--- src/rtl/line_ctrl_pkg.sv ---
// Shared definitions for the line-following wheel controller.
//   state_e   : controller state encoding (value is visible on the state port)
//   sat_sym   : symmetric saturation to a signed width (never the most negative code)
//   clamp_sym : symmetric clamp to +/- a limit
package line_ctrl_pkg;

   typedef enum logic [1:0] {
      ST_IDLE    = 2'd0,
      ST_TRACK   = 2'd1,
      ST_SEARCH  = 2'd2,
      ST_STOPPED = 2'd3
   } state_e;

   // Saturate v into [-(2^(w-1)-1), +(2^(w-1)-1)].
   function automatic logic signed [31:0] sat_sym(input logic signed [31:0] v, input int w);
      logic signed [31:0] lim;
      lim = $signed((32'd1 << (w - 1)) - 32'd1);
      if (v > lim)
         return lim;
      else if (v < -lim)
         return -lim;
      else
         return v;
   endfunction

   // Clamp v into [-lim, +lim].
   function automatic logic signed [31:0] clamp_sym(input logic signed [31:0] v, input int lim);
      logic signed [31:0] l;
      l = lim;
      if (v > l)
         return l;
      else if (v < -l)
         return -l;
      else
         return v;
   endfunction

endpackage

--- src/rtl/slew_limiter.sv ---
// Per-wheel slew-rate limiter. The registered output moves towards the target
// by at most RAMP_STEP per enabled clock; clear forces it to zero immediately.
// Ports:
//   clk       in   clock
//   reset     in   synchronous active-high reset (output -> 0)
//   clr_i     in   force output to 0 at the next edge
//   step_i    in   take one slew step towards target_i
//   target_i  in   signed target value (already saturated by the caller)
//   out_o     out  signed registered output
module slew_limiter
   import line_ctrl_pkg::*;
#(
   parameter int WHEEL_W   = 8,
   parameter int RAMP_STEP = 4
) (
   input  logic                      clk,
   input  logic                      reset,
   input  logic                      clr_i,
   input  logic                      step_i,
   input  logic signed [WHEEL_W-1:0] target_i,
   output logic signed [WHEEL_W-1:0] out_o
);

   logic signed [WHEEL_W-1:0] out_q, out_d;

   // The step never overshoots the target and the target is in range, so the
   // sum cannot wrap.
   always_comb begin
      out_d = out_q;
      if (clr_i)
         out_d = '0;
      else if (step_i)
         out_d = out_q + WHEEL_W'(clamp_sym(32'(target_i) - 32'(out_q), RAMP_STEP));
   end

   always_ff @(posedge clk) begin
      if (reset)
         out_q <= '0;
      else
         out_q <= out_d;
   end

   assign out_o = out_q;

endmodule

--- src/rtl/line_steer_controller.sv ---
// Line-following wheel controller: weighted-position proportional steering
// from an N-wide sensor bar, per-wheel slew limiting, and a lost-line
// search / stop state machine.
// Ports:
//   clk          in   system clock
//   reset        in   synchronous active-high reset
//   enable       in   run; low forces IDLE and zero wheels
//   sensors      in   N_SENSORS bits, 1 = line under sensor i (bit 0 leftmost)
//   speed        in   unsigned base forward speed
//   wheel_left   out  signed left wheel command (registered)
//   wheel_right  out  signed right wheel command (registered)
//   state        out  0 IDLE, 1 TRACK, 2 SEARCH, 3 STOPPED
//   line_lost    out  high in SEARCH and STOPPED
module line_steer_controller
   import line_ctrl_pkg::*;
#(
   parameter int N_SENSORS    = 4,
   parameter int SPEED_W      = 6,
   parameter int WHEEL_W      = 8,
   parameter int K_P          = 4,
   parameter int RAMP_STEP    = 4,
   parameter int SEARCH_SPEED = 16,
   parameter int LOST_TIMEOUT = 1000
) (
   input  logic                      clk,
   input  logic                      reset,
   input  logic                      enable,
   input  logic [N_SENSORS-1:0]      sensors,
   input  logic [SPEED_W-1:0]        speed,
   output logic signed [WHEEL_W-1:0] wheel_left,
   output logic signed [WHEEL_W-1:0] wheel_right,
   output logic [1:0]                state,
   output logic                      line_lost
);

   localparam int INT_W   = WHEEL_W + 6;
   localparam int TIMER_W = (LOST_TIMEOUT > 1) ? $clog2(LOST_TIMEOUT) : 1;
   localparam logic signed [WHEEL_W-1:0] SRCH = WHEEL_W'(SEARCH_SPEED);

   state_e                   state_q, state_d;
   logic [N_SENSORS-1:0]     sensors_q;
   logic                     last_dir_q, last_dir_d;   // 1 = right (+1), 0 = left (-1)
   logic [TIMER_W-1:0]       timer_q, timer_d;

   logic signed [INT_W-1:0]   err, corr, raw_l, raw_r;
   logic signed [WHEEL_W-1:0] trk_l, trk_r, tgt_l, tgt_r;
   logic                      clr, step;

   // Weighted position error and saturated tracking targets.
   always_comb begin
      err = '0;
      for (int i = 0; i < N_SENSORS; i++) begin
         if (sensors_q[i])
            err = err + $signed(INT_W'(2 * i - (N_SENSORS - 1)));
      end
      corr  = err * $signed(INT_W'(K_P));
      raw_l = $signed(INT_W'(speed)) + corr;
      raw_r = $signed(INT_W'(speed)) - corr;
      trk_l = WHEEL_W'(sat_sym(32'(raw_l), WHEEL_W));
      trk_r = WHEEL_W'(sat_sym(32'(raw_r), WHEEL_W));
   end

   always_comb begin
      state_d    = state_q;
      timer_d    = timer_q;
      last_dir_d = last_dir_q;
      clr        = 1'b0;
      step       = 1'b0;
      tgt_l      = trk_l;
      tgt_r      = trk_r;
      if (!enable) begin
         state_d = ST_IDLE;
         timer_d = '0;
         clr     = 1'b1;
      end else begin
         unique case (state_q)
            ST_IDLE: begin
               state_d = ST_TRACK;
               clr     = 1'b1;
            end
            ST_TRACK: begin
               // On the edge the line disappears the wheels hold their value.
               if (sensors_q == '0) begin
                  state_d = ST_SEARCH;
                  timer_d = '0;
               end else begin
                  step = 1'b1;
                  if (err > 0)
                     last_dir_d = 1'b1;
                  else if (err < 0)
                     last_dir_d = 1'b0;
               end
            end
            ST_SEARCH: begin
               // Spin on the spot towards the side the line was last seen.
               step  = 1'b1;
               tgt_l = last_dir_q ? SRCH : -SRCH;
               tgt_r = last_dir_q ? -SRCH : SRCH;
               if (sensors_q != '0)
                  state_d = ST_TRACK;
               else if (timer_q == TIMER_W'(LOST_TIMEOUT - 1))
                  state_d = ST_STOPPED;
               else
                  timer_d = timer_q + 1'b1;
            end
            ST_STOPPED: begin
               clr = 1'b1;
               if (sensors_q != '0)
                  state_d = ST_TRACK;
            end
            default: state_d = ST_IDLE;
         endcase
      end
   end

   always_ff @(posedge clk) begin
      if (reset) begin
         state_q    <= ST_IDLE;
         sensors_q  <= '0;
         last_dir_q <= 1'b1;
         timer_q    <= '0;
      end else begin
         state_q    <= state_d;
         sensors_q  <= sensors;
         last_dir_q <= last_dir_d;
         timer_q    <= timer_d;
      end
   end

   slew_limiter #(.WHEEL_W(WHEEL_W), .RAMP_STEP(RAMP_STEP)) u_slew_l (
      .clk      (clk),
      .reset    (reset),
      .clr_i    (clr),
      .step_i   (step),
      .target_i (tgt_l),
      .out_o    (wheel_left)
   );

   slew_limiter #(.WHEEL_W(WHEEL_W), .RAMP_STEP(RAMP_STEP)) u_slew_r (
      .clk      (clk),
      .reset    (reset),
      .clr_i    (clr),
      .step_i   (step),
      .target_i (tgt_r),
      .out_o    (wheel_right)
   );

   assign state     = state_q;
   assign line_lost = (state_q == ST_SEARCH) || (state_q == ST_STOPPED);

endmodule

--- config.mk ---
export PLATFORM = ihp-sg13g2
export DESIGN_NAME = line_steer_controller
export DESIGN_NICKNAME = d
export VERILOG_FILES = /design/src/rtl/line_ctrl_pkg.sv /design/src/rtl/slew_limiter.sv /design/src/rtl/line_steer_controller.sv
export SDC_FILE = /design/constraint.sdc
export NUM_CORES = 1
export LEC_CHECK = 0
export ABC_AREA = 0
export BUFFER_PORTS_ARGS = -buffer_cell sg13g2_buf_2
export CAP_MARGIN = 20
export CORE_MARGIN = 20
export CORE_UTILIZATION = 62
export DETAILED_ROUTE_END_ITERATION = 8
export GPL_TIMING_DRIVEN = 0
export PLACE_DENSITY = 0.87
export SETUP_SLACK_MARGIN = 0.02
export SYNTH_ARGS = -nofsm -noshare
export SYNTH_HDL_FRONTEND = slang
export SYNTH_SLANG_ARGS = --single-unit
--- constraint.sdc ---
create_clock -name clk -period 3.1 [get_ports clk]
set_input_delay 0.155 -clock clk [delete_from_list [all_inputs] [get_ports clk]]
set_output_delay 0.155 -clock clk [all_outputs]
set_load 0.01 [all_outputs]
Word level (Yosys, flattened, before mapping)
Index checks and enable logic that the tools add are counted.
{ "totals": {"register_bits": 33, "word_cells": 87, "inputBits": 13, "output_inout_bits": 19} }
{ "classes": {"eq_ne": 9, "addsub": 10, "order_cmp": 10, "n_reduce_logical": 12, "n_bitwise": 2, "muxes": 38} }
{ "ops": {"columns": ["cell", "count"], "rows": [
  ["$mux 8", 18],
  ["$mux 14", 4],
  ["$mux 10", 3],
  ["$gt 14x8->1 const B", 2],
  ["$lt 14x8->1 const B", 2],
  ["$pmux 10 s2", 1],
  ["$gt 9x4->1 const B", 2],
  ["$lt 9x3->1 const B", 2],
  ["$sub 8x8->9", 2],
  ["$add 8x8->8", 2],
  ["$add 14x1->14 const B", 1],
  ["$add 14x2->14 const B", 1],
  ["$add 14x3->14 const B", 1],
  ["$add 7x14->14", 1],
  ["$gt 14x1->1 const B", 1],
  ["$lt 14x1->1 const B", 1],
  ["$sub 7x14->14", 1],
  ["$add 10x1->10 const B", 1],
  ["$eq 10x10->1 const B", 1],
  ["$mux 2", 4],
  ["$ne 2x2->1 const B", 4],
  ["$pmux 2 s4", 1],
  ["$reduce_and 4->1", 2],
  ["$mux 1", 6],
  ["other kinds (12)", 17]
]} }

Depth between registers and ports, before layout
Gate-level depths: netlist (run 1).
{ "depth": {"depth_word": 20, "mapped_depth": 19, "depth_no_buf": 15} }

Hierarchy
A second synthesis (run 1) with hierarchy kept.
{ "unflattened": {"hier_cells": 550, "area_unflattened_um2": 6776.5} }
{ "by_module_without_submodules": {"columns": ["module", "cells_each", "area_each_um2", "instances", "seq_area_each_um2"], "rows": [
  ["slew_limiter", 181, 2115.6, 2, 391.9],
  ["line_steer_controller", 188, 2545.4, 1, 832.8]
]} }

Least setup slack after synthesis (run 1)
Ideal clock, no wire load.
{ "synth_path": {"kind": "register -> register", "from": "register sensors_q[1]", "to": "register u_slew_l.out_q[4] (netlist: u_slew_l.out_o[4])", "setup_time_ns": 0.122, "n_path_buf": 2, "t_arrival_ns": 2.402, "t_required_ns": 2.978, "setup_slack_ns": 0.576, "stages_incl_launch_ff": 18, "synth_period_minus_slack_ns": 2.524, "path_cell_list": "dfrbpq_1 > nor2b_2 > o21ai_1 > and2_1 > buf_8 > xnor2_1 > and4_1 > o21ai_1 > a21o_2 > mux2_1 > a221oi_1 > nor2b_1 > a21oi_1 > a221oi_1 > buf_4 > mux2_1 > a21oi_2 > mux2_1"} }
{ "synth_via": {"elab_chain_cells": 18, "elab_cells_between_ends": 24, "classes_between": "add/sub (5); order compare (4); mux (14); reduce/logical (1)"} }
{ "synth_lines": {"columns": ["item", "line_no", "source"], "rows": [
  ["start: declaration", "line_steer_controller.sv:41", "logic [N_SENSORS-1:0] sensors_q;"],
  ["start signal: assignment", "line_steer_controller.sv:124", "sensors_q <= sensors;"],
  ["$mux 14", "line_steer_controller.sv:53", "if (sensors_q[i])"],
  ["$add 14x2->14", "line_steer_controller.sv:54", "err = err + $signed(INT_W'(2 * i - (N_SENSORS - 1)));"],
  ["$mux 14", "line_steer_controller.sv:53", null],
  ["$add 14x3->14", "line_steer_controller.sv:54", null],
  ["$mux 14", "line_steer_controller.sv:53", null],
  ["$add 7x14->14", "line_steer_controller.sv:57", "raw_l = $signed(INT_W'(speed)) + corr;"],
  ["$lt 14x8->1", "line_ctrl_pkg.sv:20", "else if (v < -lim)"],
  ["$mux 8", "line_ctrl_pkg.sv:20", null],
  ["(+2 left out)", null, null],
  ["$mux 8", "line_steer_controller.sv:71", "if (!enable) begin"],
  ["$sub 8x8->9", "slew_limiter.sv:33", "out_d = out_q + WHEEL_W'(clamp_sym(32'(target_i) - 32'(out_q), RAMP_STEP));"],
  ["$lt 9x3->1", "line_ctrl_pkg.sv:32", "else if (v < -l)"],
  ["$mux 8", "line_ctrl_pkg.sv:32", null],
  ["$mux 8", "line_ctrl_pkg.sv:30", "if (v > l)"],
  ["$mux 8", "slew_limiter.sv:32", "else if (step_i)"],
  ["$mux 8", "slew_limiter.sv:30", "if (clr_i)"],
  ["$add 8x8->8", "slew_limiter.sv:33", null],
  ["end signal: assignment", "slew_limiter.sv:40", "out_q <= out_d;"],
  ["end: declaration", "slew_limiter.sv:24", "logic signed [WHEEL_W-1:0] out_q, out_d;"]
]} }
Parallel ways exist; a longest one is shown, timed or not. The select of a mux whose other input is x is not followed.
A chain may end at the register's enable or synchronous reset.

Worst setup path after layout (run 1)
{ "layout_path": {"from": "register state_q[1] (netlist: state[1])", "to": "register u_slew_l.out_q[4] (netlist: u_slew_l.out_o[4])"} }
{ "layout_via": {"elab_chain_cells": 10, "elab_cells_between_ends": 20, "classes_between": "add/sub (2); order compare (2); eq/ne (3); mux (10); reduce/logical (3)"} }
{ "layout_lines": {"columns": ["item", "line_no", "source"], "rows": [
  ["start: declaration", "line_steer_controller.sv:40", "state_e state_q, state_d;"],
  ["start signal: assignment", "line_steer_controller.sv:123", "state_q <= state_d;"],
  ["$eq 2x2->1", "line_steer_controller.sv:76", "unique case (state_q)"],
  ["$mux 8", "line_steer_controller.sv:76", null],
  ["$mux 8", "line_steer_controller.sv:71", null],
  ["$sub 8x8->9", "slew_limiter.sv:33", null],
  ["$lt 9x3->1", "line_ctrl_pkg.sv:32", null],
  ["$mux 8", "line_ctrl_pkg.sv:32", null],
  ["$mux 8", "line_ctrl_pkg.sv:30", null],
  ["$mux 8", "slew_limiter.sv:32", null],
  ["$mux 8", "slew_limiter.sv:30", null],
  ["$add 8x8->8", "slew_limiter.sv:33", null]
]} }
Parallel ways exist; a longest one is shown, timed or not. The select of a mux whose other input is x is not followed.

==> run metrics, run 1 <==
first-pass GRT wire length 23.6 mm; largest net degree at the start of global routing 9; PwrDens about 140 nW/um^2; final hold vios 0; pins over their fanout limit 0; number of max-cap violations 0; Reg area 1620 um^2; # fillers roughly 540; Synth cell types 40; Slew Limit Headroom 83.5%; Mapped Area 7030 um^2; Die Span X between 100 and 150 um; IO Port Bufs 24; simple-gate share of the synthesized area 35.2%; Worst EP arrival about 3.1 ns; register bit total from synthesis 33; initial antenna violation count 0; Critical Path End u_slew_l.out_o[4]$_SDFFE_PP0P_; initial DRC count between 300 and 400; fraction of layout cells with a size suffix above 1 between 10% and 20%; post-synthesis mux area share 5.94%; grt total ovfl 0; crit path launch type flop; DRT antenna net count 0; CP most frequent cell mux2_1; Synth Warn # 1; Crit Path Max Fanout 8; Area contributors post-synth dfrbpq_1 23%, nor2_1 6.1%, a21oi_1 5.9%, mux2_1 5.9%, o21ai_1 5.4%; Max Clk Rate between 300 and 400 MHz; slowest CP cell dfrbpq_2; via count 4294; post-synthesis sequential area ratio a little under a quarter; critical path's largest stage delay 0.23 ns; hpwl dp approximately 12 mm; WL Metal3 roughly 6 mm; Via density around 6.4; outcome finished clean; Required @ worst endpoint 3.21 ns; Clock Skew 0.00672 ns; post-layout util 74.6%; Core ar. 10800 um^2; Antenna Cells 0; GPL Wtd Cong 0.479; post-synthesis xor/xnor area fraction 6.61%; Metal2 Wirelength slightly below 8 mm; RSZ-0062 raised after global routing false; Metal4 wire length around 1.1 mm; Cells after Synth 559; Residual DRC 0; Post-Syn Area per Cell 12.6 um^2; Initial Util 64.9%; Hold Crit Class input port to flop; setup tns final 0 ns; IO Pins 32; nets between 600 and 700; path depth of the worst reg2reg path 19; Finish-stage setup viols 0; Num CTS Buffers 9; Synth top area share around 23%; largest family of logic cells by synthesized area simple AND/OR/NAND/NOR gates; Final Cycle Share 95.3%; WL per Instance roughly 22 um; Compound-Gate Fraction of Synth Area 20.1%; die area ~21000 um^2; CTS sink count 33; crit end category flop; crit path kind flop to flop; R2R Path End u_slew_l.out_o[4]$_SDFFE_PP0P_; worst slew pin tran roughly 0.41 ns; critical-path cell list nor2b_2, and2_1, buf_8, buf_2, a21oi_1, a22oi_1, nand3_1, a21o_1, a21o_2, mux2_1, a221oi_1, nor2b_1, a21oi_1, a221oi_1, buf_4, buf_1, mux2_1, a21oi_2, mux2_1; Final Slew Violations 0; area leader, netlist dfrbpq_1; r2r setup slk 0.15 ns; CTS Hold Buffers Added 0; Pre-Repair DR Iteration Count 4; Tot GR Track Use approximately 9%; Max IR drop VDD ~1700 uV; clock latency on the worst-skew pair between 0.2 and 0.25 ns; Critical Path Source state[1]$_SDFFE_PP0P_; synth-to-layout area growth 14.9%; post-route minimum period 2.95 ns; CTS Root Cell buf_4; area of the multi-input gates just under 5000 um^2; R2R Path Start state[1]$_SDFFE_PP0P_; H-tree Lvls 3; Leakage Power ~210 nW; # rows 27; CTS tree built; die height about 150 um; CTS max path bufs 2; Tap Count 0; final WL ~15 mm; number of global-route vias before repair ~4000; Clock transition at path regs about 0.04 ns
## registers in the layout (all words and copies together) (netlist names)
signal and cells:
u_slew_r.out_o 8, last_dir_q 1, sensors_q 4, u_slew_l.out_o 8, state 2, timer_q 10
## cells in the mapped netlist, drive strengths merged
cell    number
nor2        60
a21oi       50
buf         47
o21ai       42
nand2       41
dfrbpq      33
and2        26
xnor2       25
nor3        24
mux2        23
inv         22
nor2b       18
a221oi      17
nand2b      16
a21o        15
nand3       13
nor4        13
a22oi       11
and3        11
or2         11
nand4        8
nand3b       7
or4          7
xor2         7
and4         6
or3          5
tiehi        1
## final cells by class
cell class,count,share of cell area [%]
multi-input cells,456,59.9
inverters,22,1.62
clock buffers,9,1.62
flip-flops and latches,33,20.1
repair buffers,71,7.28
plain buffers,45,6.05
clock inverters,7,0.472
tie cells,33,2.97
## where the power goes
| part | total (W) | internal [W] | switching, W |
|---|---|---|---|
| logic | 0.000292 | 0.000127 | 0.000165 |
| clock network | 0.000227 | 0.000113 | 0.000114 |
| registers | 0.000580 | 0.000577 | 0.00000260 |
| total | 0.00110 | 0.000818 | 0.000281 |
## metrics by stage
stage | instance area [um^2] | total power [W] | setup slack [ns] | cells | hold slack, ns
3_5_place_dp | 7640 | 0.000849 | -0.0674 | 637 | 0.287
2_1_floorplan | 7260 | 0.000798 | 0.576 | 591 | 0.245
4_1_cts | 7850 | 0.00108 | 0.0302 | 657 | 0.0698
3_3_place_gp | 7480 | 0.000836 | 0.289 | 615 | 0.279
5_1_grt | 8070 | 0.00115 | 0.00506 | 676 | 0.0575
6_report | 8070 | 0.00110 | 0.145 | 676 | 0.0825
## how the worst min path moves through the flow
| stage | cells past startpoint | startpoint | slack, ns | end |
|---|---|---|---|---|
| floorplan | 1 | sensors[0] | 0.25 | sensors_q[0]$_SDFF_PP0_ |
| global placement | 2 | timer_q[6]$_SDFFE_PP0P_ | 0.28 | timer_q[6]$_SDFFE_PP0P_ |
| detailed placement | 2 | timer_q[6]$_SDFFE_PP0P_ | 0.29 | timer_q[6]$_SDFFE_PP0P_ |
| CTS | 2 | sensors[1] | 0.07 | sensors_q[1]$_SDFF_PP0_ |
| global route | 2 | sensors[3] | 0.06 | sensors_q[3]$_SDFF_PP0_ |
| finish | 2 | sensors[3] | 0.08 | sensors_q[3]$_SDFF_PP0_ |
## worst max-delay path: cells and delay by family, from the launching register on
| family | cells | cell delay (ns) |
|---|---|---|
| buffers and inverters | 4 | 0.46 |
| muxes | 3 | 0.46 |
| and+or+nand+nor | 4 | 0.63 |
| AOI/OAI and AO/OA | 8 | 1.05 |
| DFF | 1 | 0.23 |
## metal layers
metal	part of all wire (%)	track usage, %
Metal3	40	13.5
Metal2	52	24.5
Metal4	7.4	0.151
Metal5	0.52	0
## timing repair
action,CTS,global route
setup buffers,4,21
gates cloned,0,0
endpoints found under the hold margin,0,0
pin swaps,2,20
setup endpoints to repair,5,14
gates resized for setup,3,21
## cell families after synthesis
logic type / after synthesis
AO/OA/AOI/OAI: 135
buffers and inverters: 69
multiplexers: 23
other: 1
AND/OR/NAND/NOR: 266
flip-flops: 33
XOR/XNOR: 32
## cells in the final DEF, fill, tap and decap left out, drive strengths merged
master	n
nor4	13
a221oi	17
or2	11
buf	125
and4	6
nor2	60
a21o	15
nand4	8
nand3b	7
nand2	41
mux2	23
a21oi	50
or4	7
nor3	24
xnor2	25
xor2	7
nor2b	18
a22oi	11
and3	11
nand3	13
tiehi	33
o21ai	42
dfrbpq	33
inv	29
or3	5
nand2b	16
and2	26
Power figures use the tool's default switching activity.
==> run 2: changes to the inputs <==
Settings changed: ABC_AREA 0 to 1, CELL_PAD_IN_SITES_DETAIL_PLACEMENT from default to 1, CELL_PAD_IN_SITES_GLOBAL_PLACEMENT from default to 2, CORE_UTILIZATION 62 to 37, HOLD_SLACK_MARGIN from default to 0.02.
==> run metrics, run 2 <==
top cells by count, synth 68 x nand2_1, 46 x inv_1, 44 x nor2_1; most frequent cells in the layout 65 x nand2_1, 53 x inv_1, 44 x nor2_1, 37 x nand2_2, 35 x xnor2_1; crit path launch type flop; Die Span X 160 um; Synth top area share between 30% and 40%; hpwl dp just over 9 mm; crit path kind flop to flop; R2R Path Start state[1]$_SDFFE_PP0P_; outcome finished clean; first-pass GRT wire length around 18 mm; crit end category flop; Crit Path Max Fanout 8; Residual DRC 0; Pre-Repair DR Iteration Count 4; largest net degree at the start of global routing 9; CTS Root Cell buf_4; Reg with most FFs timer_q; post-route minimum period 2.85 ns; register bit total from synthesis 33; Clock transition at path regs about 0.04 ns; die height ~160 um; fraction of layout cells with a size suffix above 1 a little over a fifth; initial antenna violation count 0; DRT antenna net count 0; pins over their fanout limit 0; CTS tree built; area leader, netlist dfrbpq_1; Finish-stage setup viols 0; Synth cell types 32; Hold Crit Depth 2; Worst path top cell family by delay simple AND/OR/NAND/NOR gates; Tot GR Track Use a little over 6%; GPL Wtd Cong 0.472; Post-Syn Area per Cell about 12 um^2; slowest CP cell dfrbpq_2; synth-to-layout area growth 16.1%; r2r setup slk roughly 0.25 ns; via count between 2000 and 3000; H-tree Lvls 3; sw frac 27.6%; number of max-cap violations 0; Slew Limit Headroom roughly nine tenths; Worst EP arrival 2.97 ns; Max IR drop VDD 5220 uV; sequential power share approximately half; Initial Util a little under two fifths; Area contributors post-synth dfrbpq_1 30%, xnor2_1 9.5%, nand2_1 9.2%, nand2_2 6.9%, nor2_1 6.0%; min-delay src sensors[2]; CP Buf/Inv Count 6; worst slew pin tran approximately 0.29 ns; hold endpoint sensors_q[2]$_SDFF_PP0_; Comb pwr share around 28%; pre-CTS setup slack -0.155 ns; Hold Crit Class input port to flop; commonest non-fill, non-tap cell in the layout nand2_1; WL per Instance between 20 and 25 um; IO Port Bufs 30; clock latency on the worst-skew pair between 0.2 and 0.25 ns; # rows 31; die area 25700 um^2; PwrDens between 150 and 200 nW/um^2; Leakage Power about 460 nW; R2R Path End u_slew_r.out_o[6]$_SDFFE_PP0P_; Max Clk Rate 351 MHz; Post-Layout Cell Count about 540; RSZ-0062 raised after global routing false; critical path's largest stage delay approximately 0.20 ns; CTS sink count 33; Core ar. about 14000 um^2; Tap Count 0; Final Cycle Share around nine tenths; Num CTS Buffers 9; Clock Skew about 0.005 ns; final hold vios 0; Required @ worst endpoint 3.22 ns; CP most frequent cell nand2_2; Via density 5.31; Design Power 0.00114 W; sw power 0.000314 W; top-count cell post-synth nand2_1; placed cells approximately 510; Internal Power slightly above 0.0008 W; final WL around 11 mm; post-synthesis sequential area ratio 30.2%; # fillers ~1100; CTS max path bufs 2; initial DRC count approximately 140; grt total ovfl 0; Synth Warn # 1; Final Slew Violations 0; IO Pins 32; final worst slack 0.254 ns; CTS Hold Buffers Added 0; max FFs per register 10; clock network power share ~21%; number of global-route vias before repair 3039; Mapped Area about 5300 um^2; path depth of the worst reg2reg path 29; dominant synthesized flop cell dfrbpq_1; Antenna Cells 0; nets ~550; Cells after Synth 440
-- run 2: changes by cell type in the layout (fill, tap and decap cells not counted), sizes merged, moves of 12 or more --
cell	before	now
nand2	41	102
buf	125	69
inv	29	60
and2	26	1
mux2	23	0
a221oi	17	1
nand3	13	29
a21oi	50	36
a21o	15	3
-- run 2: per-layer routing --
| layer | routed length, um | global-route usage (%) | up-vias |
|---|---|---|---|
| Metal1 | - | - | 1582 |
| Metal2 | 6620 | 16.1 | 1255 |
| Metal3 | 4680 | 9.38 | 26 |
| Metal4 | 126 | 0 | 0 |
| Metal5 | 0 | 0 | - |
-- run 2: layout make-up --
cell class	count	area, um^2	share of cell area [%]
timing repair buffer	51	435	7.01
sequential	33	1630	26.2
multi-input combinational	344	3310	53.3
clock inverter	7	38.1	0.613
clock buffer	9	131	2.10
tie	33	240	3.86
inverter	53	305	4.91
buffer	9	125	2.02
-- run 2: kinds of logic (layout without fill, tap and decap cells) --
kind of cell    Yosys count  after routing  share of synthesized area [%]
other cells               1             33                          0.136
xor+xnor                 41             41                           11.1
buf+inv                  62            129                           8.04
compound gates           72             72                           12.8
simple gates            231            231                           37.7
flops                    33             33                           30.2
-- run 2: how the worst max path moves through the flow --
stage                                       start                             end  slack [ns]  depth (start not counted)
after floorplan             state[1]$_SDFFE_PP0P_  u_slew_r.out_o[6]$_SDFFE_PP0P_        0.68                         27
after global placement    sensors_q[0]$_SDFF_PP0_  u_slew_r.out_o[6]$_SDFFE_PP0P_        0.28                         25
after detailed placement    state[1]$_SDFFE_PP0P_  u_slew_r.out_o[6]$_SDFFE_PP0P_       -0.15                         28
after CTS                   state[0]$_SDFFE_PP0P_  u_slew_r.out_o[6]$_SDFFE_PP0P_        0.04                         27
after global routing      sensors_q[3]$_SDFF_PP0_  u_slew_r.out_o[6]$_SDFFE_PP0P_        0.01                         27
final                       state[1]$_SDFFE_PP0P_  u_slew_r.out_o[6]$_SDFFE_PP0P_        0.25                         29
-- run 2: power groups by stage --
stage | registers [W] | clock network, W | logic, W
after floorplan | 0.000589 | 0 | 0.000243
after global placement | 0.000589 | 0 | 0.000291
after detailed placement | 0.000590 | 0 | 0.000304
after CTS | 0.000582 | 0.000243 | 0.000306
after global routing | 0.000583 | 0.000260 | 0.000358
final | 0.000584 | 0.000234 | 0.000320
-- run 2: repair_timing --
action / CTS / global route
gates cloned: 0 / 0
pin swaps: 2 / 12
setup buffers: 2 / 13
resized for setup: 0 / 14
endpoints found under the setup margin: 5 / 11
-- run 2: through the flow --
step | TNS [ns] | util [%] | area [um^2] | hold slack, ns
floorplan | 0 | - | 5580 | 0.245
global placement | 0 | 41.6 | 5850 | 0.278
detailed placement | -0.435 | 41.9 | 5900 | 0.283
CTS | 0 | 43.2 | 6080 | 0.0583
global route | 0 | 44.2 | 6210 | 0.0502
finish | 0 | 44.2 | 6210 | 0.0752
==> run 3: changes to the inputs <==
Settings changed: REMOVE_ABC_BUFFERS from default to 1.
==> run metrics, run 3 (synthesis gave the netlist of run 2 again) <==
# rows 31; Metal4 Usage GRT 0%; commonest non-fill, non-tap cell in the layout nand2_1; Metal2 track demand over resource approximately 15%; via count 2824; Reg area about 1600 um^2; WL per Instance between 20 and 25 um; Initial Util between 30% and 40%; clock network power share about a fifth; Post-Layout Cell Count between 500 and 600; DRT antenna net count 0; worst slew pin tran 0.374 ns; Internal Power between 0.0008 and 0.0009 W; Final Cycle Share approximately nine tenths; outcome finished clean; Reg with most FFs timer_q; CP Buf/Inv Count 3; Slew Limit Headroom a little under nine tenths; Tap Count 0; nets 540; number of max-cap violations 0; IO Port Bufs 31; first-pass GRT wire length 17.7 mm; path depth of the worst reg2reg path 28; placed cells 504; Core ar. ~14000 um^2; sw frac between 20% and 30%; initial antenna violation count 0; PwrDens roughly 180 nW/um^2; crit path launch type flop; final hold vios 0; CP Depth 28; # fillers ~1100; number of global-route vias before repair around 2900; Die Span X 160 um; Crit Path Max Fanout 8; Clock transition at path regs 0.05 ns; crit path kind flop to flop; Num CTS Buffers 9; area of the multi-input gates 3300 um^2; CTS Root Cell buf_4; post-route minimum period 2.81 ns; initial DRC count 98; Metal4 wire length 126 um; final WL around 11 mm; Residual DRC 0; CTS sink count 33; Leakage Power about 460 nW; Worst path top cell family by delay simple AND/OR/NAND/NOR gates; Max IR drop VDD 2840 uV; die height roughly 160 um; clock latency on the worst-skew pair about 0.23 ns; Clock Skew 0.0101 ns; Antenna Cells 0; fraction of layout cells with a size suffix above 1 between 10% and 20%; Required @ worst endpoint 3.22 ns; CTS max path bufs 2; Final Slew Violations 0; most frequent cells in the layout 68 x nand2_1, 53 x inv_1, 43 x nor2_1, 35 x xnor2_1, 34 x nand2_2; largest net degree at the start of global routing 9; GPL Wtd Cong roughly 0.47; Hold Crit Class input port to flop; Hold Crit Depth 2; sequential power share 51.6%; H-tree Lvls 3; Finish-stage setup viols 0; Most Used Layer, Global Route Metal2; pins over their fanout limit 0; max FFs per register 10; sw power between 0.0003 and 0.0004 W; final worst slack 0.291 ns; critical path's largest stage delay roughly 0.22 ns; Tot GR Track Use roughly 5.9%; pre-CTS setup slack between 0.015 and 0.02 ns; Comb pwr share roughly 28%; CTS tree built; Metal2 Wirelength around 6.3 mm; IO Pins 32; GRT Metal3 Usage 9.11%; synth-to-layout area growth 14.0%; Via density approximately 5.3; Max Clk Rate between 300 and 400 MHz; slowest CP cell dfrbpq_1; Pre-Repair DR Iteration Count 4; crit end category flop; Worst EP arrival ~2.9 ns; WL Metal3 4.49 mm; die area around 26000 um^2; CTS Hold Buffers Added 0; grt total ovfl 0; CP most frequent cell nand2_2; hpwl dp roughly 8.8 mm
## run 3: cell types whose count changed in the layout (fill, tap and decap cells not counted), moves of 2 or more
cell and change:
nand2_1 +3, buf_1 -4, buf_4 +2, dfrbpq_2 -6
buf_2 -2, buf_8 -3, dfrbpq_1 +6, nand2_2 -3
## run 3: path summary, 6_finish.rpt
check / from / endpoint / slack (ns)
worst min register to register: timer_q[1]$_SDFFE_PP0P_ / timer_q[1]$_SDFFE_PP0P_ / 0.30
worst max register to register: sensors_q[3]$_SDFF_PP0_ / u_slew_r.out_o[6]$_SDFFE_PP0P_ / 0.29
worst min-delay path: sensors[0] / sensors_q[0]$_SDFF_PP0_ / 0.07
worst max-delay path: sensors_q[3]$_SDFF_PP0_ / u_slew_r.out_o[6]$_SDFFE_PP0P_ / 0.29
## run 3: worst reg2reg max path, delay by kind of cell (launching register included)
| kind | cells | stage delay [ns] |
|---|---|---|
| buffers and inverters | 3 | 0.28 |
| XOR/XNOR | 2 | 0.26 |
| AND/OR/NAND/NOR | 21 | 1.57 |
| AO/OA/AOI/OAI | 2 | 0.36 |
| flip-flops | 1 | 0.22 |
## run 3: layer usage
| metal | vias up | part of all wire, % |
|---|---|---|
| Metal5 | - | 0 |
| Metal4 | 0 | 1.2 |
| Metal3 | 26 | 41 |
| Metal2 | 1230 | 58 |
| Metal1 | 1568 | - |
## run 3: layout make-up
type / count / area share (%)
clock buffer: 9 / 2.14
clock inverter: 7 / 0.625
inverter: 53 / 5.00
multi-input combinational: 344 / 54.1
sequential: 33 / 26.5
tie: 33 / 3.93
timing repair buffer: 53 / 7.73
## run 3: repair_timing
action | in CTS | in global routing
resized for setup | 1 | 2
pin swaps | 0 | 11
setup endpoints to repair | 1 | 9
setup buffers | 0 | 13
## run 3: through the flow
step	util (%)	setup TNS, ns	hold WS (ns)	instance area, um^2	power, W
global placement	40.8	0	0.278	5740	0.000871
floorplan	-	0	0.208	5460	0.000822
finish	43.4	0	0.0736	6100	0.00113
CTS	42.5	0	0.0617	5980	0.00112
global route	43.4	-0.00965	0.0491	6100	0.00119
detailed placement	41.3	0	0.292	5810	0.000882
## run 3: power groups by stage
| stage | Clock (W) | Combinational [W] | Sequential [W] |
|---|---|---|---|
| final | 0.000236 | 0.000310 | 0.000582 |
| after global routing | 0.000265 | 0.000346 | 0.000582 |
| after CTS | 0.000247 | 0.000295 | 0.000582 |
| after detailed placement | 0 | 0.000292 | 0.000590 |
| after global placement | 0 | 0.000281 | 0.000589 |
| after floorplan | 0 | 0.000233 | 0.000589 |
